===== config.mk =====
export PLATFORM = asap7
export DESIGN_NAME = window_coef_sequencer
export DESIGN_NICKNAME = d
export VERILOG_FILES = /design/src/rtl/window_coef_sequencer_pkg.sv /design/src/rtl/window_coef_sequencer_timer.sv /design/src/rtl/window_coef_sequencer.sv
export SDC_FILE = /design/constraint.sdc
export NUM_CORES = 1
export LEC_CHECK = 0
export BUFFER_PORTS_ARGS = -buffer_cell BUFx4_ASAP7_75t_R
export CAP_MARGIN = 5
export CORE_MARGIN = 1
export CORE_UTILIZATION = 25
export CORNER = TC
export CTS_BUF_LIST = BUFx8_ASAP7_75t_R BUFx16f_ASAP7_75t_R
export CTS_CLUSTER_SIZE = 40
export DETAILED_ROUTE_END_ITERATION = 8
export SLEW_MARGIN = 10
export SYNTH_ARGS = -nofsm -noshare
export SYNTH_HDL_FRONTEND = slang
export SYNTH_SLANG_ARGS = --single-unit

===== constraint.sdc =====
# times in ps, capacitances in fF
create_clock -name clk -period 630 [get_ports clk]
set_clock_uncertainty 20 [all_clocks]
set_input_delay 31.5 -clock clk [delete_from_list [all_inputs] [get_ports clk]]
set_output_delay 31.5 -clock clk [all_outputs]
set_load 3 [all_outputs]

===== src/rtl/window_coef_sequencer_pkg.sv =====
// Shared types and constants for the window coefficient sequencer.
package window_coef_sequencer_pkg;

  localparam int unsigned MAX_LEN_DEF = 256;
  localparam int unsigned TIMEOUT_DEF = 1024;
  localparam int unsigned WIN_TYPE_W  = 4;
  localparam int unsigned N_W         = 16;
  localparam int unsigned LGN_W       = 8;
  localparam int unsigned COEF_W      = 16;
  localparam int unsigned TMR_W       = 16;

  localparam logic [WIN_TYPE_W-1:0] WIN_RECT     = 4'd1;
  localparam logic [WIN_TYPE_W-1:0] WIN_TUKEY    = 4'd2;
  localparam logic [WIN_TYPE_W-1:0] WIN_TRIANGLE = 4'd3;
  localparam logic [WIN_TYPE_W-1:0] WIN_HANN     = 4'd4;
  localparam logic [WIN_TYPE_W-1:0] WIN_HAMMING  = 4'd5;
  localparam logic [WIN_TYPE_W-1:0] WIN_BLACKMAN = 4'd6;

  typedef enum logic [2:0] {
    ST_IDLE,
    ST_CHECK,
    ST_REQ,
    ST_WAIT,
    ST_WRITE,
    ST_DRAIN,
    ST_FIN,
    ST_ERR
  } seq_state_t;

  // True when the code names a window the generator knows how to build.
  function automatic logic win_type_valid(input logic [WIN_TYPE_W-1:0] t);
    logic v;
    case (t)
      WIN_RECT, WIN_TUKEY, WIN_TRIANGLE,
      WIN_HANN, WIN_HAMMING, WIN_BLACKMAN: v = 1'b1;
      default:                             v = 1'b0;
    endcase
    return v;
  endfunction

endpackage


===== src/rtl/window_coef_sequencer_timer.sv =====
// Handshake watchdog: counts enabled cycles since the last clear.
module handshake_timer #(
  parameter int unsigned CNT_W = 16
) (
  input  logic             clk,
  input  logic             rst,
  input  logic             clear,
  input  logic             enable,
  input  logic [CNT_W-1:0] limit,
  output logic             expired
);

  logic [CNT_W-1:0] r_cnt;
  logic [CNT_W:0]   w_cnt_next;

  // Expired once the current enabled cycle is the limit-th one since clear.
  assign w_cnt_next = {1'b0, r_cnt} + {{CNT_W{1'b0}}, 1'b1};
  assign expired    = enable && (w_cnt_next >= {1'b0, limit});

  // Cycle counter; holds once the limit is reached.
  always_ff @(posedge clk) begin
    if (rst || clear) begin
      r_cnt <= '0;
    end else if (enable && !expired) begin
      r_cnt <= w_cnt_next[CNT_W-1:0];
    end
  end

endmodule


===== src/rtl/window_coef_sequencer.sv =====
// Sequences an external window-function generator over indices 0..n-1 and
// writes each returned coefficient into the coefficient RAM.
module window_coef_sequencer
  import window_coef_sequencer_pkg::*;
#(
  parameter int unsigned MAX_LEN = MAX_LEN_DEF,
  parameter int unsigned ADDR_W  = 8,
  parameter int unsigned TIMEOUT = TIMEOUT_DEF
) (
  input  logic                     clk,
  input  logic                     rst,
  input  logic                     start,
  input  logic                     abort,
  input  logic [WIN_TYPE_W-1:0]    win_type,
  input  logic [N_W-1:0]           n,
  input  logic [LGN_W-1:0]         lgn,
  output logic                     busy,
  output logic                     done,
  output logic                     error,
  output logic                     gen_en,
  output logic [WIN_TYPE_W-1:0]    gen_win_type,
  output logic [N_W-1:0]           gen_n,
  output logic [LGN_W-1:0]         gen_lgn,
  output logic [N_W-1:0]           gen_i,
  input  logic                     gen_busy,
  input  logic signed [COEF_W-1:0] gen_win,
  output logic                     coef_we,
  output logic [ADDR_W-1:0]        coef_addr,
  output logic signed [COEF_W-1:0] coef_data
);

  seq_state_t               r_state;
  logic [N_W-1:0]           r_idx;
  logic                     r_timed_out;
  logic                     r_busy;
  logic                     r_done;
  logic                     r_error;
  logic                     r_gen_en;
  logic [WIN_TYPE_W-1:0]    r_gen_win_type;
  logic [N_W-1:0]           r_gen_n;
  logic [LGN_W-1:0]         r_gen_lgn;
  logic [N_W-1:0]           r_gen_i;
  logic                     r_coef_we;
  logic [ADDR_W-1:0]        r_coef_addr;
  logic signed [COEF_W-1:0] r_coef_data;

  logic w_tmr_en;
  logic w_tmr_clear;
  logic w_tmr_expired;
  logic w_params_ok;
  logic w_last;

  // Watchdog runs only in the handshake states and restarts on each entry:
  // it is held clear elsewhere and cleared on the REQ->WAIT edge.
  assign w_tmr_en    = (r_state == ST_REQ) || (r_state == ST_WAIT);
  assign w_tmr_clear = !w_tmr_en || ((r_state == ST_REQ) && gen_busy);

  // Build request sanity, evaluated on the latched copies.
  assign w_params_ok = (r_gen_n != '0) && (32'(r_gen_n) <= MAX_LEN) &&
                       win_type_valid(r_gen_win_type);
  assign w_last      = (r_idx == (r_gen_n - N_W'(1)));

  handshake_timer #(
    .CNT_W (TMR_W)
  ) u_timer (
    .clk     (clk),
    .rst     (rst),
    .clear   (w_tmr_clear),
    .enable  (w_tmr_en),
    .limit   (TMR_W'(TIMEOUT)),
    .expired (w_tmr_expired)
  );

  // Build sequencer with registered outputs; done/error/coef_we are pulses.
  always_ff @(posedge clk) begin
    if (rst) begin
      r_state        <= ST_IDLE;
      r_idx          <= '0;
      r_timed_out    <= 1'b0;
      r_busy         <= 1'b0;
      r_done         <= 1'b0;
      r_error        <= 1'b0;
      r_gen_en       <= 1'b0;
      r_gen_win_type <= '0;
      r_gen_n        <= '0;
      r_gen_lgn      <= '0;
      r_gen_i        <= '0;
      r_coef_we      <= 1'b0;
      r_coef_addr    <= '0;
      r_coef_data    <= '0;
    end else begin
      r_done    <= 1'b0;
      r_error   <= 1'b0;
      r_coef_we <= 1'b0;
      case (r_state)
        ST_IDLE: begin
          if (start) begin
            r_gen_win_type <= win_type;
            r_gen_n        <= n;
            r_gen_lgn      <= lgn;
            r_idx          <= '0;
            r_timed_out    <= 1'b0;
            r_busy         <= 1'b1;
            r_state        <= ST_CHECK;
          end
        end
        ST_CHECK: begin
          if (!w_params_ok) begin
            r_error <= 1'b1;
            r_state <= ST_ERR;
          end else begin
            r_gen_en <= 1'b1;
            r_gen_i  <= r_idx;
            r_state  <= ST_REQ;
          end
        end
        ST_REQ: begin
          if (abort) begin
            r_gen_en <= 1'b0;
            r_state  <= ST_DRAIN;
          end else if (gen_busy) begin
            r_gen_en <= 1'b0;
            r_state  <= ST_WAIT;
          end else if (w_tmr_expired) begin
            r_gen_en    <= 1'b0;
            r_timed_out <= 1'b1;
            r_state     <= ST_DRAIN;
          end
        end
        ST_WAIT: begin
          if (abort) begin
            r_state <= ST_DRAIN;
          end else if (!gen_busy) begin
            r_coef_we   <= 1'b1;
            r_coef_addr <= r_idx[ADDR_W-1:0];
            r_coef_data <= gen_win;
            r_state     <= ST_WRITE;
          end else if (w_tmr_expired) begin
            r_timed_out <= 1'b1;
            r_state     <= ST_DRAIN;
          end
        end
        ST_WRITE: begin
          // The write strobe for this cycle is already on the port; an abort
          // only prevents the next request.
          if (abort) begin
            r_state <= ST_DRAIN;
          end else if (w_last) begin
            r_done  <= 1'b1;
            r_state <= ST_FIN;
          end else begin
            r_idx    <= r_idx + N_W'(1);
            r_gen_i  <= r_idx + N_W'(1);
            r_gen_en <= 1'b1;
            r_state  <= ST_REQ;
          end
        end
        ST_DRAIN: begin
          if (!gen_busy) begin
            r_error     <= r_timed_out;
            r_timed_out <= 1'b0;
            r_busy      <= 1'b0;
            r_state     <= ST_IDLE;
          end
        end
        ST_FIN: begin
          r_busy  <= 1'b0;
          r_state <= ST_IDLE;
        end
        ST_ERR: begin
          r_busy  <= 1'b0;
          r_state <= ST_IDLE;
        end
        default: begin
          r_gen_en <= 1'b0;
          r_busy   <= 1'b0;
          r_state  <= ST_IDLE;
        end
      endcase
    end
  end

  assign busy         = r_busy;
  assign done         = r_done;
  assign error        = r_error;
  assign gen_en       = r_gen_en;
  assign gen_win_type = r_gen_win_type;
  assign gen_n        = r_gen_n;
  assign gen_lgn      = r_gen_lgn;
  assign gen_i        = r_gen_i;
  assign coef_we      = r_coef_we;
  assign coef_addr    = r_coef_addr;
  assign coef_data    = r_coef_data;

endmodule


After elaboration in Yosys (flattened, before gate mapping)
Index checks and enable logic that the tools add are counted.
{"block": "totals", "output_inout_bits": 73, "ff_bits": 109, "in_bits": 49}
{"block": "classes", "addsub": 3, "order_cmp": 2, "muxes": 40, "n_eq_ne": 24, "reduce_logical": 29, "bitwise": 4}
{"cell": "$mux 16", "n": 4}
{"cell": "$pmux 16 s2", "n": 2}
{"cell": "$mux 3", "n": 10}
{"cell": "$pmux 3 s7", "n": 1}
{"cell": "$mux 1", "n": 19}
{"cell": "$ne 2x2->1 const B", "n": 9}
{"cell": "$add 16x1->17 const B", "n": 1}
{"cell": "$ge 17x11->1 const B", "n": 1}
{"cell": "$add 16x1->16 const B", "n": 1}
{"cell": "$eq 16x16->1", "n": 1}
{"cell": "$le 16x9->1 const B", "n": 1}
{"cell": "$reduce_bool 16->1", "n": 1}
{"cell": "$sub 16x1->16 const B", "n": 1}
{"cell": "$eq 3x3->1 const B", "n": 4}
{"cell": "$eq 4x3->1 const B", "n": 3}
{"cell": "$eq 4x2->1 const B", "n": 2}
{"cell": "$reduce_and 4->1", "n": 2}
{"cell": "$reduce_and 7->1", "n": 1}
{"cell": "$eq 3x2->1 const B", "n": 2}
{"cell": "$pmux 1 s3", "n": 2}
{"cell": "$reduce_and 3->1", "n": 2}
{"cell": "$reduce_bool 3->1", "n": 2}
{"cell": "$reduce_or 3->1", "n": 2}
{"cell": "$reduce_or 6->1", "n": 1}
{"cell": "other kinds (15)", "n": 27}

Longest topological paths before layout
Gate-level depths: netlist of the first run.
{"block": "logic_depth", "depth_word": 7, "mapped_depth": 11}

By module
Synthesis of the first run repeated with hierarchy kept, for this count alone.
{"block": "unflattened", "hier_cells": 892, "area_unflattened_um2": 106.288}
{"mod": "window_coef_sequencer", "seq_area_each_um2": 27.119, "area_per_inst_um2": 82.639, "cells_per_inst": 687, "n_inst": 1}
{"mod": "handshake_timer", "seq_area_each_um2": 4.666, "area_per_inst_um2": 23.649, "cells_per_inst": 205, "n_inst": 1}

Worst setup path before layout of the first run
OpenSTA, ideal clock, no wires.
{"block": "synth_timing", "path_type": "reg-to-reg", "from": "register r_idx[1]", "to": "register r_gen_i[15], in the netlist gen_i[15]", "arrival_ps": 411.5, "required_ps": 589.8, "slack_ps": 178.3, "path_stages_with_launch": 10, "path_buffers": 2, "cell_sequence": "DFFHQNx1 > OR3x1 > BUFx6f > OR5x1 > BUFx3 > OR5x1 > OR4x2 > OR3x1 > XOR2x2 > OA211x2"}
{"block": "synth_via", "elab_chain_cells": 4, "word_cells_on_any_way": 7}
{"element": "start: declaration", "line": "window_coef_sequencer.sv:33", "text": "logic [N_W-1:0] r_idx;"}
{"element": "start signal: assignment", "line": "window_coef_sequencer.sv:152", "text": "r_idx <= r_idx + N_W'(1);"}
{"element": "$add 16x1->16", "line": "window_coef_sequencer.sv:153", "text": "r_gen_i <= r_idx + N_W'(1);"}
{"element": "$mux 16", "line": "window_coef_sequencer.sv:148", "text": "end else if (w_last) begin"}
{"element": "$mux 16", "line": "window_coef_sequencer.sv:146", "text": "if (abort) begin"}
{"element": "$pmux 16 s2", "line": "window_coef_sequencer.sv:95", "text": "case (r_state)"}
{"element": "end signal: assignment", "line": "window_coef_sequencer.sv:113", "text": "r_gen_i <= r_idx;"}
{"element": "end signal: assignment", "line": "window_coef_sequencer.sv:153"}
{"element": "end: declaration", "line": "window_coef_sequencer.sv:42", "text": "logic [N_W-1:0] r_gen_i;"}
Several ways; a longest one is shown, not always the timed one. The select of a mux whose other input is x is not followed.
A chain may end at the register's enable or synchronous reset.

Worst setup path after layout of the first run
{"block": "layout_timing", "from": "register r_gen_n[1], in the netlist gen_n[1]", "to": "register r_gen_i[0], in the netlist gen_i[0]"}
{"block": "layout_via", "elab_chain_cells": 5, "word_cells_on_any_way": 9}
{"element": "start: declaration", "line": "window_coef_sequencer.sv:40", "text": "logic [N_W-1:0] r_gen_n;"}
{"element": "start signal: assignment", "line": "window_coef_sequencer.sv:99", "text": "r_gen_n <= n;"}
{"element": "parallel branches: the longest is 4 deep, another holds $sub 16x1->16"}
{"element": "$reduce_and 4->1 (no source line) *"}
Every way passes the cells marked *.

==> results.py, run 1 <==
metrics = {
    "sta": {
        "worst_slack_ps": 107.3,
        "min_period_ps": 522.7,
        "hold_violations": 0,
        "finalSetupTns_ps": 0,
        "fmax_ghz": 1.913,
        "slew_headroom_pct": 23.91,
        "whs_ps": 4.482,
        "rsz0062_at_grt": "no",
        "finalCritPeriodShare_pct": 82.96,
        "setup_viol": 0,
        "worst_pin_slew_ps": 243.5,
        "slew_violations": 0,
    },
    "route": {
        "dr.pass1.iters": 4,
        "wl_m4_um": 160,
        "drc": 0,
        "vias_per_cell": 6.892,
        "wl_per_cell_um": 2.118,
        "highest_layer": "M5",
        "ant_nets": 0,
        "drt_iter0_drc": 146,
        "drt-m2-wl_um": 904,
        "m3WireLength_um": 890,
        "wl_um": 2012,
        "vias": 6547,
    },
    "flow_run": {
        "maxCapViolCount": 0,
    },
    "layout": {
        "drive_above_1_share_pct": 42.75,
        "antenna_cells": 0,
        "stdcell_count": 950,
        "fin_util_pct": 30.48,
        "nFillCells": 1519,
        "syn_to_final_growth_pct": 19.89,
        "final_area_um2": 104.0,
        "layout.nets": 859,
    },
    "critical_path": {
        "worstPathCellList": "AND5x2 -> AND3x1 -> AND5x1 -> OR4x1 -> AND4x1 -> AOI21x1 -> NAND2x1 -> BUFx3 -> AO21x1",
        "critPathMaxFanout": 18,
        "worstPathArrival_ps": 548,
        "max_stage_delay_ps": 80,
        "cp_top_family": "simple AND/OR/NAND/NOR gates",
        "startpoint_type": "register",
        "cp.required_ps": 656,
        "setup.worst_path.end_class": "register",
        "critical_path_buf_inv_count": 1,
        "path_class": "register to register",
        "cpMaxStageDelayCell": "DFFHQNx1",
    },
    "yosys": {
        "synth-seq-cells": 109,
        "synth-main-ff-cell": "DFFHQNx1",
        "yosys.area.top_type": "DFFHQNx1",
        "async_flop_share_pct": 0,
        "synthCells": 698,
        "synthSimpleGateAreaFrac_pct": 22.21,
        "netlist.area_leader.share_pct": 36.65,
        "ys_warn_count": 1,
        "synth_comb_area_leader": "compound AO/OA/AOI/OAI gates",
        "synthTopCellsByArea": "DFFHQNx1 37%, OA211x2 10%, AO21x1 6.6%, INVx1 5.2%, BUFx2 3.9%",
        "synth_cell_types": 36,
        "synth_area_um2": 86.72,
        "ys_seq_area_share_pct": 36.65,
        "synth_adder_area_share_pct": 0,
        "synth_compound_area_share_pct": 25.35,
        "syn-num-nets": 747,
        "synth_xor_area_share_pct": 5.733,
        "synth_area_per_cell_um2": 0.1242,
    },
    "floorplan": {
        "die_height_um": 20.62,
        "start_util_pct": 25.43,
        "io_pins": 122,
        "dieArea_um2": 425.3,
        "core_area_um2": 341.1,
        "rows": 68,
        "die-width_um": 20.62,
    },
    "global_routing": {
        "grt_overflow": 0,
        "grt_pass1_wl_um": 3142,
        "grt.total_usage_pct": 5.709,
        "grt_pass1_vias": 6021,
        "grt_max_degree": 59,
    },
    "clock_tree": {
        "cts_htree_levels": 3,
        "cts_tree": "built",
        "cts.sinks": 109,
        "cts.path.max_buffers": 2,
        "cts_resized": 0,
        "cts_buffers": 9,
        "cts_root_buffer": "BUFx8",
        "clk_latency_ps": 58,
        "clk_pin_slew_worst_paths_ps": 21,
        "cts_setup_buffers": 0,
    },
    "hold_path": {
        "min_path_type": "input pin to register",
    },
    "power_and_ir_drop": {
        "power_leakage_nw": 100.2,
        "p_per_area_nw_per_um2": 9003,
        "worst_ir_drop_vdd_mv": 2.172,
        "power_mw": 0.9360,
    },
    "placement": {
        "placed_area_um2": 99.23,
        "dp_hpwl_um": 1452,
        "placed_cells": 905,
        "place.gp.congestion": 0.5486,
        "post-place-ws_ps": 112.1,
        "portBuffers": 121,
    },
    "run_status": {
        "outcome": "complete, no violations",
    },
}
cell usage after synthesis (4+ instances only):
master	count
NOR2x1	25
AND4x1	9
AND3x1	29
XNOR2x2	16
OAI21x1	8
AO22x1	4
XOR2x2	15
AOI21x1	9
INVx1	104
BUFx3	5
OA211x2	76
NAND2x1	31
AO21x1	65
OR2x2	29
OA21x2	17
DFFHQNx1	109
AOI211x1	9
OR3x1	19
OR4x1	10
AND5x1	14
OR5x1	8
AND2x2	20
BUFx2	46
report_power, final:
| part | internal (mW) | total (mW) | switching [mW] | leakage [nW] |
|---|---|---|---|---|
| sequential | 0.265 | 0.301 | 0.0365 | 24.1 |
| clock | 0.0766 | 0.147 | 0.0699 | 3.54 |
| combinational | 0.242 | 0.488 | 0.246 | 72.6 |
final timing paths:
path,from,slack [ps],cells after the start,endpoint
setup / recovery,gen_n[1]$_SDFFE_PP0P_,107,9,gen_i[0]$_SDFFE_PP0P_
hold / removal,rst,4,3,gen_en$_SDFFE_PP0P_
setup reg to reg,gen_n[1]$_SDFFE_PP0P_,107,9,gen_i[0]$_SDFFE_PP0P_
hold reg to reg,u_timer.r_cnt[10]$_SDFFE_PP0P_,33,1,u_timer.r_cnt[10]$_SDFFE_PP0P_
placed cells by master, fill, tap and decap left out, types with 2 or more instances in the layout:
cell type    n
OA21x2      17
OR4x1       10
AND3x1      29
AOI21x1      9
AO221x1      2
XOR2x2      15
BUFx16f      2
AO21x1      65
INVx2        3
BUFx4      121
AND4x1       9
INVx1      104
OR3x1       19
OR5x1        8
NAND3x1      3
AOI22x1      2
NOR3x1       3
NAND2x1     31
OAI21x1      8
OR2x2       29
OA211x2     76
AO32x1       2
BUFx8       10
BUFx3        4
AOI211x1     9
NOR2x1      25
AO22x1       4
AND2x2      20
XNOR2x2     16
DFFHQNx1   109
BUFx2       30
AND5x1      14
registers in the layout, summed over array words and instances, names as in the netlist:
name and flops:
coef_data 16, gen_win_type 4, r_state 3, gen_lgn 8, coef_addr 8, busy 1
gen_en 1, done 1, gen_i 16, r_idx 16, gen_n 16, error 1
r_timed_out 1, coef_we 1, u_timer.r_cnt 16
worst register-to-register path: cells and delay by family, from the launching register on:
family,cells,stage delay (ps)
AND/OR/NAND/NOR,6,301
flip-flops,1,80
AO/OA/AOI/OAI,2,65
buffers and inverters,1,45
cell families (layout without fill, tap and decap cells):
family	after synthesis	count (layout)
AOI/OAI and AO/OA	198	198
xor gates and xnor gates	31	31
buffers and inverters	158	274
DFF	109	109
and+or+nand+nor	202	202
timing repair:
action                                 CTS  global route
setup endpoints to repair                0             0
hold buffers                            30             0
endpoints found under the hold margin   39             0
layout make-up:
cell class                      count  area [µm²]  share of cell area (%)
Inverter                          104       4.564                   4.389
Timing Repair Buffer              155       14.89                   14.32
Multi-Input combinational cell    431       46.22                   44.45
Tap cell                          136       3.966                   3.814
Sequential cell                   109       31.78                   30.57
Clock inverter                      3      0.1604                  0.1543
Clock buffer                       12       2.391                   2.300
layer usage:
| metal | vias to the layer above | track usage [%] |
|---|---|---|
| M4 | 67 | 2.106 |
| M3 | 349 | 10.20 |
| M6 | 0 | 0 |
| M1 | 2629 | - |
| M7 | - | 0 |
| M5 | 0 | 1.475 |
| M2 | 3502 | 14.24 |
(Power assumes the default switching activity.)
==> inputs of run 2 (changes only) <==
==> constraint.sdc (replaced) <==
# times in ps, capacitances in fF
create_clock -name clk -period 458 [get_ports clk]
set_clock_uncertainty 20 [all_clocks]
set_input_delay 22.9 -clock clk [delete_from_list [all_inputs] [get_ports clk]]
set_output_delay 22.9 -clock clk [all_outputs]
set_load 3 [all_outputs]
==> results.py, run 2 (synthesis results as in run 1) <==
metrics = {
    "run_status": {
        "outcome": "complete, no violations",
    },
    "global_routing": {
        "grt.total_usage_pct": 5.797,
        "grt_pass1_vias": 6291,
        "grt_overflow": 0,
        "grt_pass1_wl_um": 3198,
        "grt_max_degree": 48,
    },
    "critical_path": {
        "worstPathCellList": "AND3x1 -> AND3x1 -> AND5x1 -> OR4x1 -> AND5x1 -> OA31x2 -> OA211x2 -> AO21x1",
        "path_class": "register to register",
        "rrSetupSlack_ps": 16,
        "cpMaxStageDelayCell": "DFFHQNx1",
        "worstPathArrival_ps": 467,
        "rr_worst_depth": 8,
        "cp_top_family": "simple AND/OR/NAND/NOR gates",
        "timing.rr.start": "gen_n[7]$_SDFFE_PP0P_",
        "critical_path_buf_inv_count": 0,
        "cp.required_ps": 483,
        "max_stage_delay_ps": 67,
        "setup.worst_path.end_class": "register",
        "r2r-end": "r_idx[3]$_SDFFE_PP0P_",
        "critPathMaxFanout": 16,
        "crit_start": "gen_n[7]$_SDFFE_PP0P_",
        "worst-path-stages": 8,
        "startpoint_type": "register",
        "crit_end": "r_idx[3]$_SDFFE_PP0P_",
    },
    "layout": {
        "nFillCells": 1563,
        "antenna_cells": 0,
        "layout.nets": 916,
        "final_area_um2": 108.9,
        "drive_above_1_share_pct": 46.44,
        "syn_to_final_growth_pct": 25.57,
        "mostFrequentLayoutCells": "121 x BUFx4, 109 x DFFHQNx1, 105 x INVx1",
        "fin_util_pct": 31.93,
        "final_common_cell": "BUFx4",
    },
    "floorplan": {
        "die_height_um": 20.62,
        "rows": 68,
        "start_util_pct": 25.43,
        "die-width_um": 20.62,
        "core_area_um2": 341.1,
        "dieArea_um2": 425.3,
        "io_pins": 122,
    },
    "route": {
        "ant_nets": 0,
        "wl_um": 2071,
        "drt_iter0_drc": 198,
        "vias": 6772,
        "vias_per_cell": 6.718,
        "drc": 0,
        "dr.pass1.iters": 3,
        "wl_per_cell_um": 2.055,
    },
    "clock_tree": {
        "cts_htree_levels": 3,
        "clk_latency_ps": 58,
        "clk_pin_slew_worst_paths_ps": 22,
        "cts.path.max_buffers": 2,
        "cts.sinks": 109,
        "cts_buffers": 9,
        "cts_resized": 0,
        "cts_tree": "built",
        "cts_root_buffer": "BUFx8",
    },
    "flow_run": {
        "maxCapViolCount": 0,
    },
    "placement": {
        "placed_area_um2": 101.8,
        "place.gp.congestion": 0.5541,
        "portBuffers": 121,
        "dp_hpwl_um": 1493,
        "post-place-ws_ps": 20.09,
    },
    "sta": {
        "finalSetupTns_ps": 0,
        "slew_violations": 0,
        "finalCritPeriodShare_pct": 96.45,
        "slew_headroom_pct": 51.10,
        "rsz0062_at_grt": "no",
        "min_period_ps": 441.7,
        "worst_slack_ps": 16.26,
        "worst_pin_slew_ps": 156.5,
        "hold_violations": 0,
        "fmax_ghz": 2.264,
        "setup_viol": 0,
    },
    "hold_path": {
        "worstHoldStart": "gen_win[13]",
        "min_path_type": "input pin to register",
    },
    "power_and_ir_drop": {
        "p_per_area_nw_per_um2": 12280,
        "power_leakage_nw": 107.8,
        "worst_ir_drop_vdd_mv": 3.552,
    },
}
-- run 2: cell count changes in the layout (fill, tap and decap cells not counted), sizes merged --
cell and delta:
INV +1, BUF +57
-- run 2: power breakdown --
| part | leakage, nW | switching [mW] | total [mW] | internal [mW] |
|---|---|---|---|---|
| logic | 79.7 | 0.358 | 0.717 | 0.359 |
| clock network | 3.94 | 0.103 | 0.217 | 0.114 |
| registers | 24.1 | 0.0395 | 0.403 | 0.364 |
-- run 2: worst min-delay path by stage --
stage | to | slack (ps) | cells past startpoint
after global routing | coef_data[2]$_SDFFE_PP0P_ | 0.8 | 3
after floorplan | gen_lgn[0]$_SDFFE_PP0P_ | 22 | 1
final | coef_data[13]$_SDFFE_PP0P_ | 4 | 3
after global placement | u_timer.r_cnt[10]$_SDFFE_PP0P_ | 33 | 1
after detailed placement | u_timer.r_cnt[10]$_SDFFE_PP0P_ | 33 | 1
after CTS | coef_data[2]$_SDFFE_PP0P_ | 2 | 3
-- run 2: layout make-up --
class / count / area (µm²) / area share (%)
clock inverters: 4 / 0.2624 / 0.2410
inverters: 104 / 4.564 / 4.191
clock buffers: 12 / 2.537 / 2.330
multi-input cells: 431 / 46.22 / 42.44
repair buffers: 212 / 19.57 / 17.97
flip-flops and latches: 109 / 31.78 / 29.19
well taps: 136 / 3.966 / 3.642
-- run 2: per-layer routing --
layer / global-route usage [%] / up-vias / wire, µm
M4: 2.251 / 65 / 180
M3: 10.75 / 346 / 935
M2: 13.93 / 3617 / 895
M7: 0 / - / 0
M6: 0 / 0 / 0
M5: 1.438 / 0 / 59
M1: - / 2744 / -
-- run 2: through the flow --
step	total power [mW]	instances	hold WS (ps)
floorplan	0.9812	698	22.30
global placement	1.120	933	33.15
detailed placement	1.123	933	33.11
CTS	1.342	1008	1.912
global route	1.386	1008	0.7562
finish	1.337	1008	4.258
-- run 2: repair_timing --
action                                 4_1_cts  5_1_grt
hold buffers                                59        0
setup buffers                                0        0
endpoints found under the hold margin       43        0
-- run 2: tightest hold or removal path: stages --
cell     delay (ps)
BUFx4            19
OR2x2            17
OA211x2          22
==> inputs of run 3 (changes only) <==
--- a/config.mk
+++ b/config.mk
@@ -10,9 +10,10 @@
 export CORE_MARGIN = 1
 export CORE_UTILIZATION = 25
 export CORNER = TC
-export CTS_BUF_LIST = BUFx8_ASAP7_75t_R BUFx16f_ASAP7_75t_R
+export CTS_BUF_LIST = BUFx8_ASAP7_75t_R
 export CTS_CLUSTER_SIZE = 40
 export DETAILED_ROUTE_END_ITERATION = 8
+export GPL_TIMING_DRIVEN = 0
 export SLEW_MARGIN = 10
 export SYNTH_ARGS = -nofsm -noshare
 export SYNTH_HDL_FRONTEND = slang
==> results.py, run 3 (synthesis results as in run 1) <==
metrics = {
    "sta": {
        "setup_viol": 0,
        "slew_violations": 0,
        "rsz0062_at_grt": "no",
        "worst_slack_ps": 8.980,
        "finalCritPeriodShare_pct": 98.04,
        "slew_headroom_pct": 76.29,
        "worst_pin_slew_ps": 75.88,
        "fmax_ghz": 2.227,
        "hold_violations": 0,
        "min_period_ps": 449.0,
        "whs_ps": 1.053,
        "finalSetupTns_ps": 0,
    },
    "placement": {
        "placed_cells": 953,
        "post-place-ws_ps": -16.07,
        "place.gp.congestion": 0.5712,
        "portBuffers": 119,
        "dp_hpwl_um": 1632,
    },
    "critical_path": {
        "worstPathArrival_ps": 473,
        "critPathMaxFanout": 10,
        "path_class": "register to register",
        "rrSetupSlack_ps": 9,
        "setup.worst_path.end_class": "register",
        "cp.required_ps": 482,
        "startpoint_type": "register",
    },
    "route": {
        "drt_iter0_drc": 157,
        "dr.pass1.iters": 4,
        "vias": 6881,
        "vias_per_cell": 6.668,
        "drt-m2-wl_um": 917,
        "ant_nets": 0,
        "wl_um": 2136,
        "wl_m4_um": 177,
        "drc": 0,
        "m3WireLength_um": 979,
        "wl_per_cell_um": 2.070,
    },
    "clock_tree": {
        "clk_pin_slew_worst_paths_ps": 23,
        "cts.sinks": 109,
        "cts_buffers": 9,
        "cts_htree_levels": 3,
        "cts.path.max_buffers": 2,
        "clk_latency_ps": 59,
        "cts_root_buffer": "BUFx8",
        "cts_tree": "built",
    },
    "floorplan": {
        "die-width_um": 20.62,
        "core_area_um2": 341.1,
        "io_pins": 122,
        "start_util_pct": 25.43,
        "die_height_um": 20.62,
        "dieArea_um2": 425.3,
        "rows": 68,
    },
    "power_and_ir_drop": {
        "worst_ir_drop_vdd_mv": 3.113,
        "p_per_area_nw_per_um2": 12010,
        "power_mw": 1.323,
        "power_leakage_nw": 108.4,
    },
    "layout": {
        "layout.nets": 940,
        "mostFrequentLayoutCells": "119 x BUFx4, 105 x INVx1, 105 x DFFHQNx1",
        "syn_to_final_growth_pct": 27.00,
        "final_common_cell": "BUFx4",
        "nFillCells": 1569,
        "drive_above_1_share_pct": 48.66,
        "antenna_cells": 0,
        "stdcell_count": 1032,
    },
    "global_routing": {
        "grt_overflow": 0,
        "grt.total_usage_pct": 6.036,
        "grt_max_degree": 18,
        "grt_pass1_vias": 6400,
        "grt_pass1_wl_um": 3307,
    },
    "hold_path": {
        "min_path_type": "input pin to register",
    },
    "run_status": {
        "outcome": "complete, no violations",
    },
    "flow_run": {
        "maxCapViolCount": 0,
    },
}
[run 3: cell count changes in the layout (fill, tap and decap cells not counted), moves of 2 or more]
cell	before	now
BUFx4f	0	2
DFFHQNx2	0	4
BUFx16f	3	0
BUFx4	121	119
BUFx3	30	8
BUFx2	59	104
DFFHQNx1	109	105
[run 3: path summary, 6_finish.rpt]
path	from	end	depth (start not counted)
min	start	r_state[2]$_SDFFE_PP0P_	4
max	gen_n[5]$_SDFFE_PP0P_	r_idx[10]$_SDFFE_PP0P_	11
min reg2reg	u_timer.r_cnt[10]$_SDFFE_PP0P_	u_timer.r_cnt[10]$_SDFFE_PP0P_	1
max reg2reg	gen_n[5]$_SDFFE_PP0P_	r_idx[10]$_SDFFE_PP0P_	11
[run 3: final cells by class]
class	count	area, µm²	area share, %
buffer	54	4.287	3.892
clock buffer	10	1.750	1.589
clock inverter	6	0.4666	0.4236
inverter	104	4.549	4.130
multi-input combinational	431	46.47	42.19
sequential	109	31.84	28.91
tap	136	3.966	3.601
timing repair buffer	182	16.81	15.26
[run 3: stage by stage]
step	utilization (%)	cell area (µm²)
4_1_cts	32.12	109.6
2_1_floorplan	-	86.72
6_report	32.29	110.1
3_3_place_gp	30.15	102.8
5_1_grt	32.29	110.1
3_5_place_dp	30.15	102.8
[run 3: timing repair]
action	in CTS	in global routing
gates cloned	0	0
hold buffers	57	1
setup buffers	2	3
setup endpoints to repair	18	12
pin swaps	0	3
resized for setup	7	4
endpoints found under the hold margin	34	1
[run 3: report_power, final]
part | switching (mW) | leakage [nW] | internal (mW) | total [mW]
clock | 0.101 | 2.90 | 0.0801 | 0.181
sequential | 0.0352 | 24.3 | 0.365 | 0.400
combinational | 0.372 | 81.1 | 0.370 | 0.742
[run 3: routing by layer]
| metal | global-route usage (%) | vias to the layer above | share of wire [%] |
|---|---|---|---|
| M7 | 0 | - | 0 |
| M5 | 1.513 | 0 | 2.9 |
| M3 | 11.43 | 336 | 46 |
| M6 | 0 | 0 | 0 |
| M2 | 14.25 | 3675 | 43 |
| M1 | - | 2792 | - |
| M4 | 2.278 | 78 | 8.3 |
[run 3: worst max-delay path, stage by stage (launching register included)]
cell      delay (ps)
DFFHQNx1          54
BUFx4f            26
AND3x1            26
BUFx2             29
AND3x2            43
AOI21x1           14
OR4x1             44
AND5x2            37
OR5x1             57
BUFx6f            29
OR4x1             43
OAI21x1           10
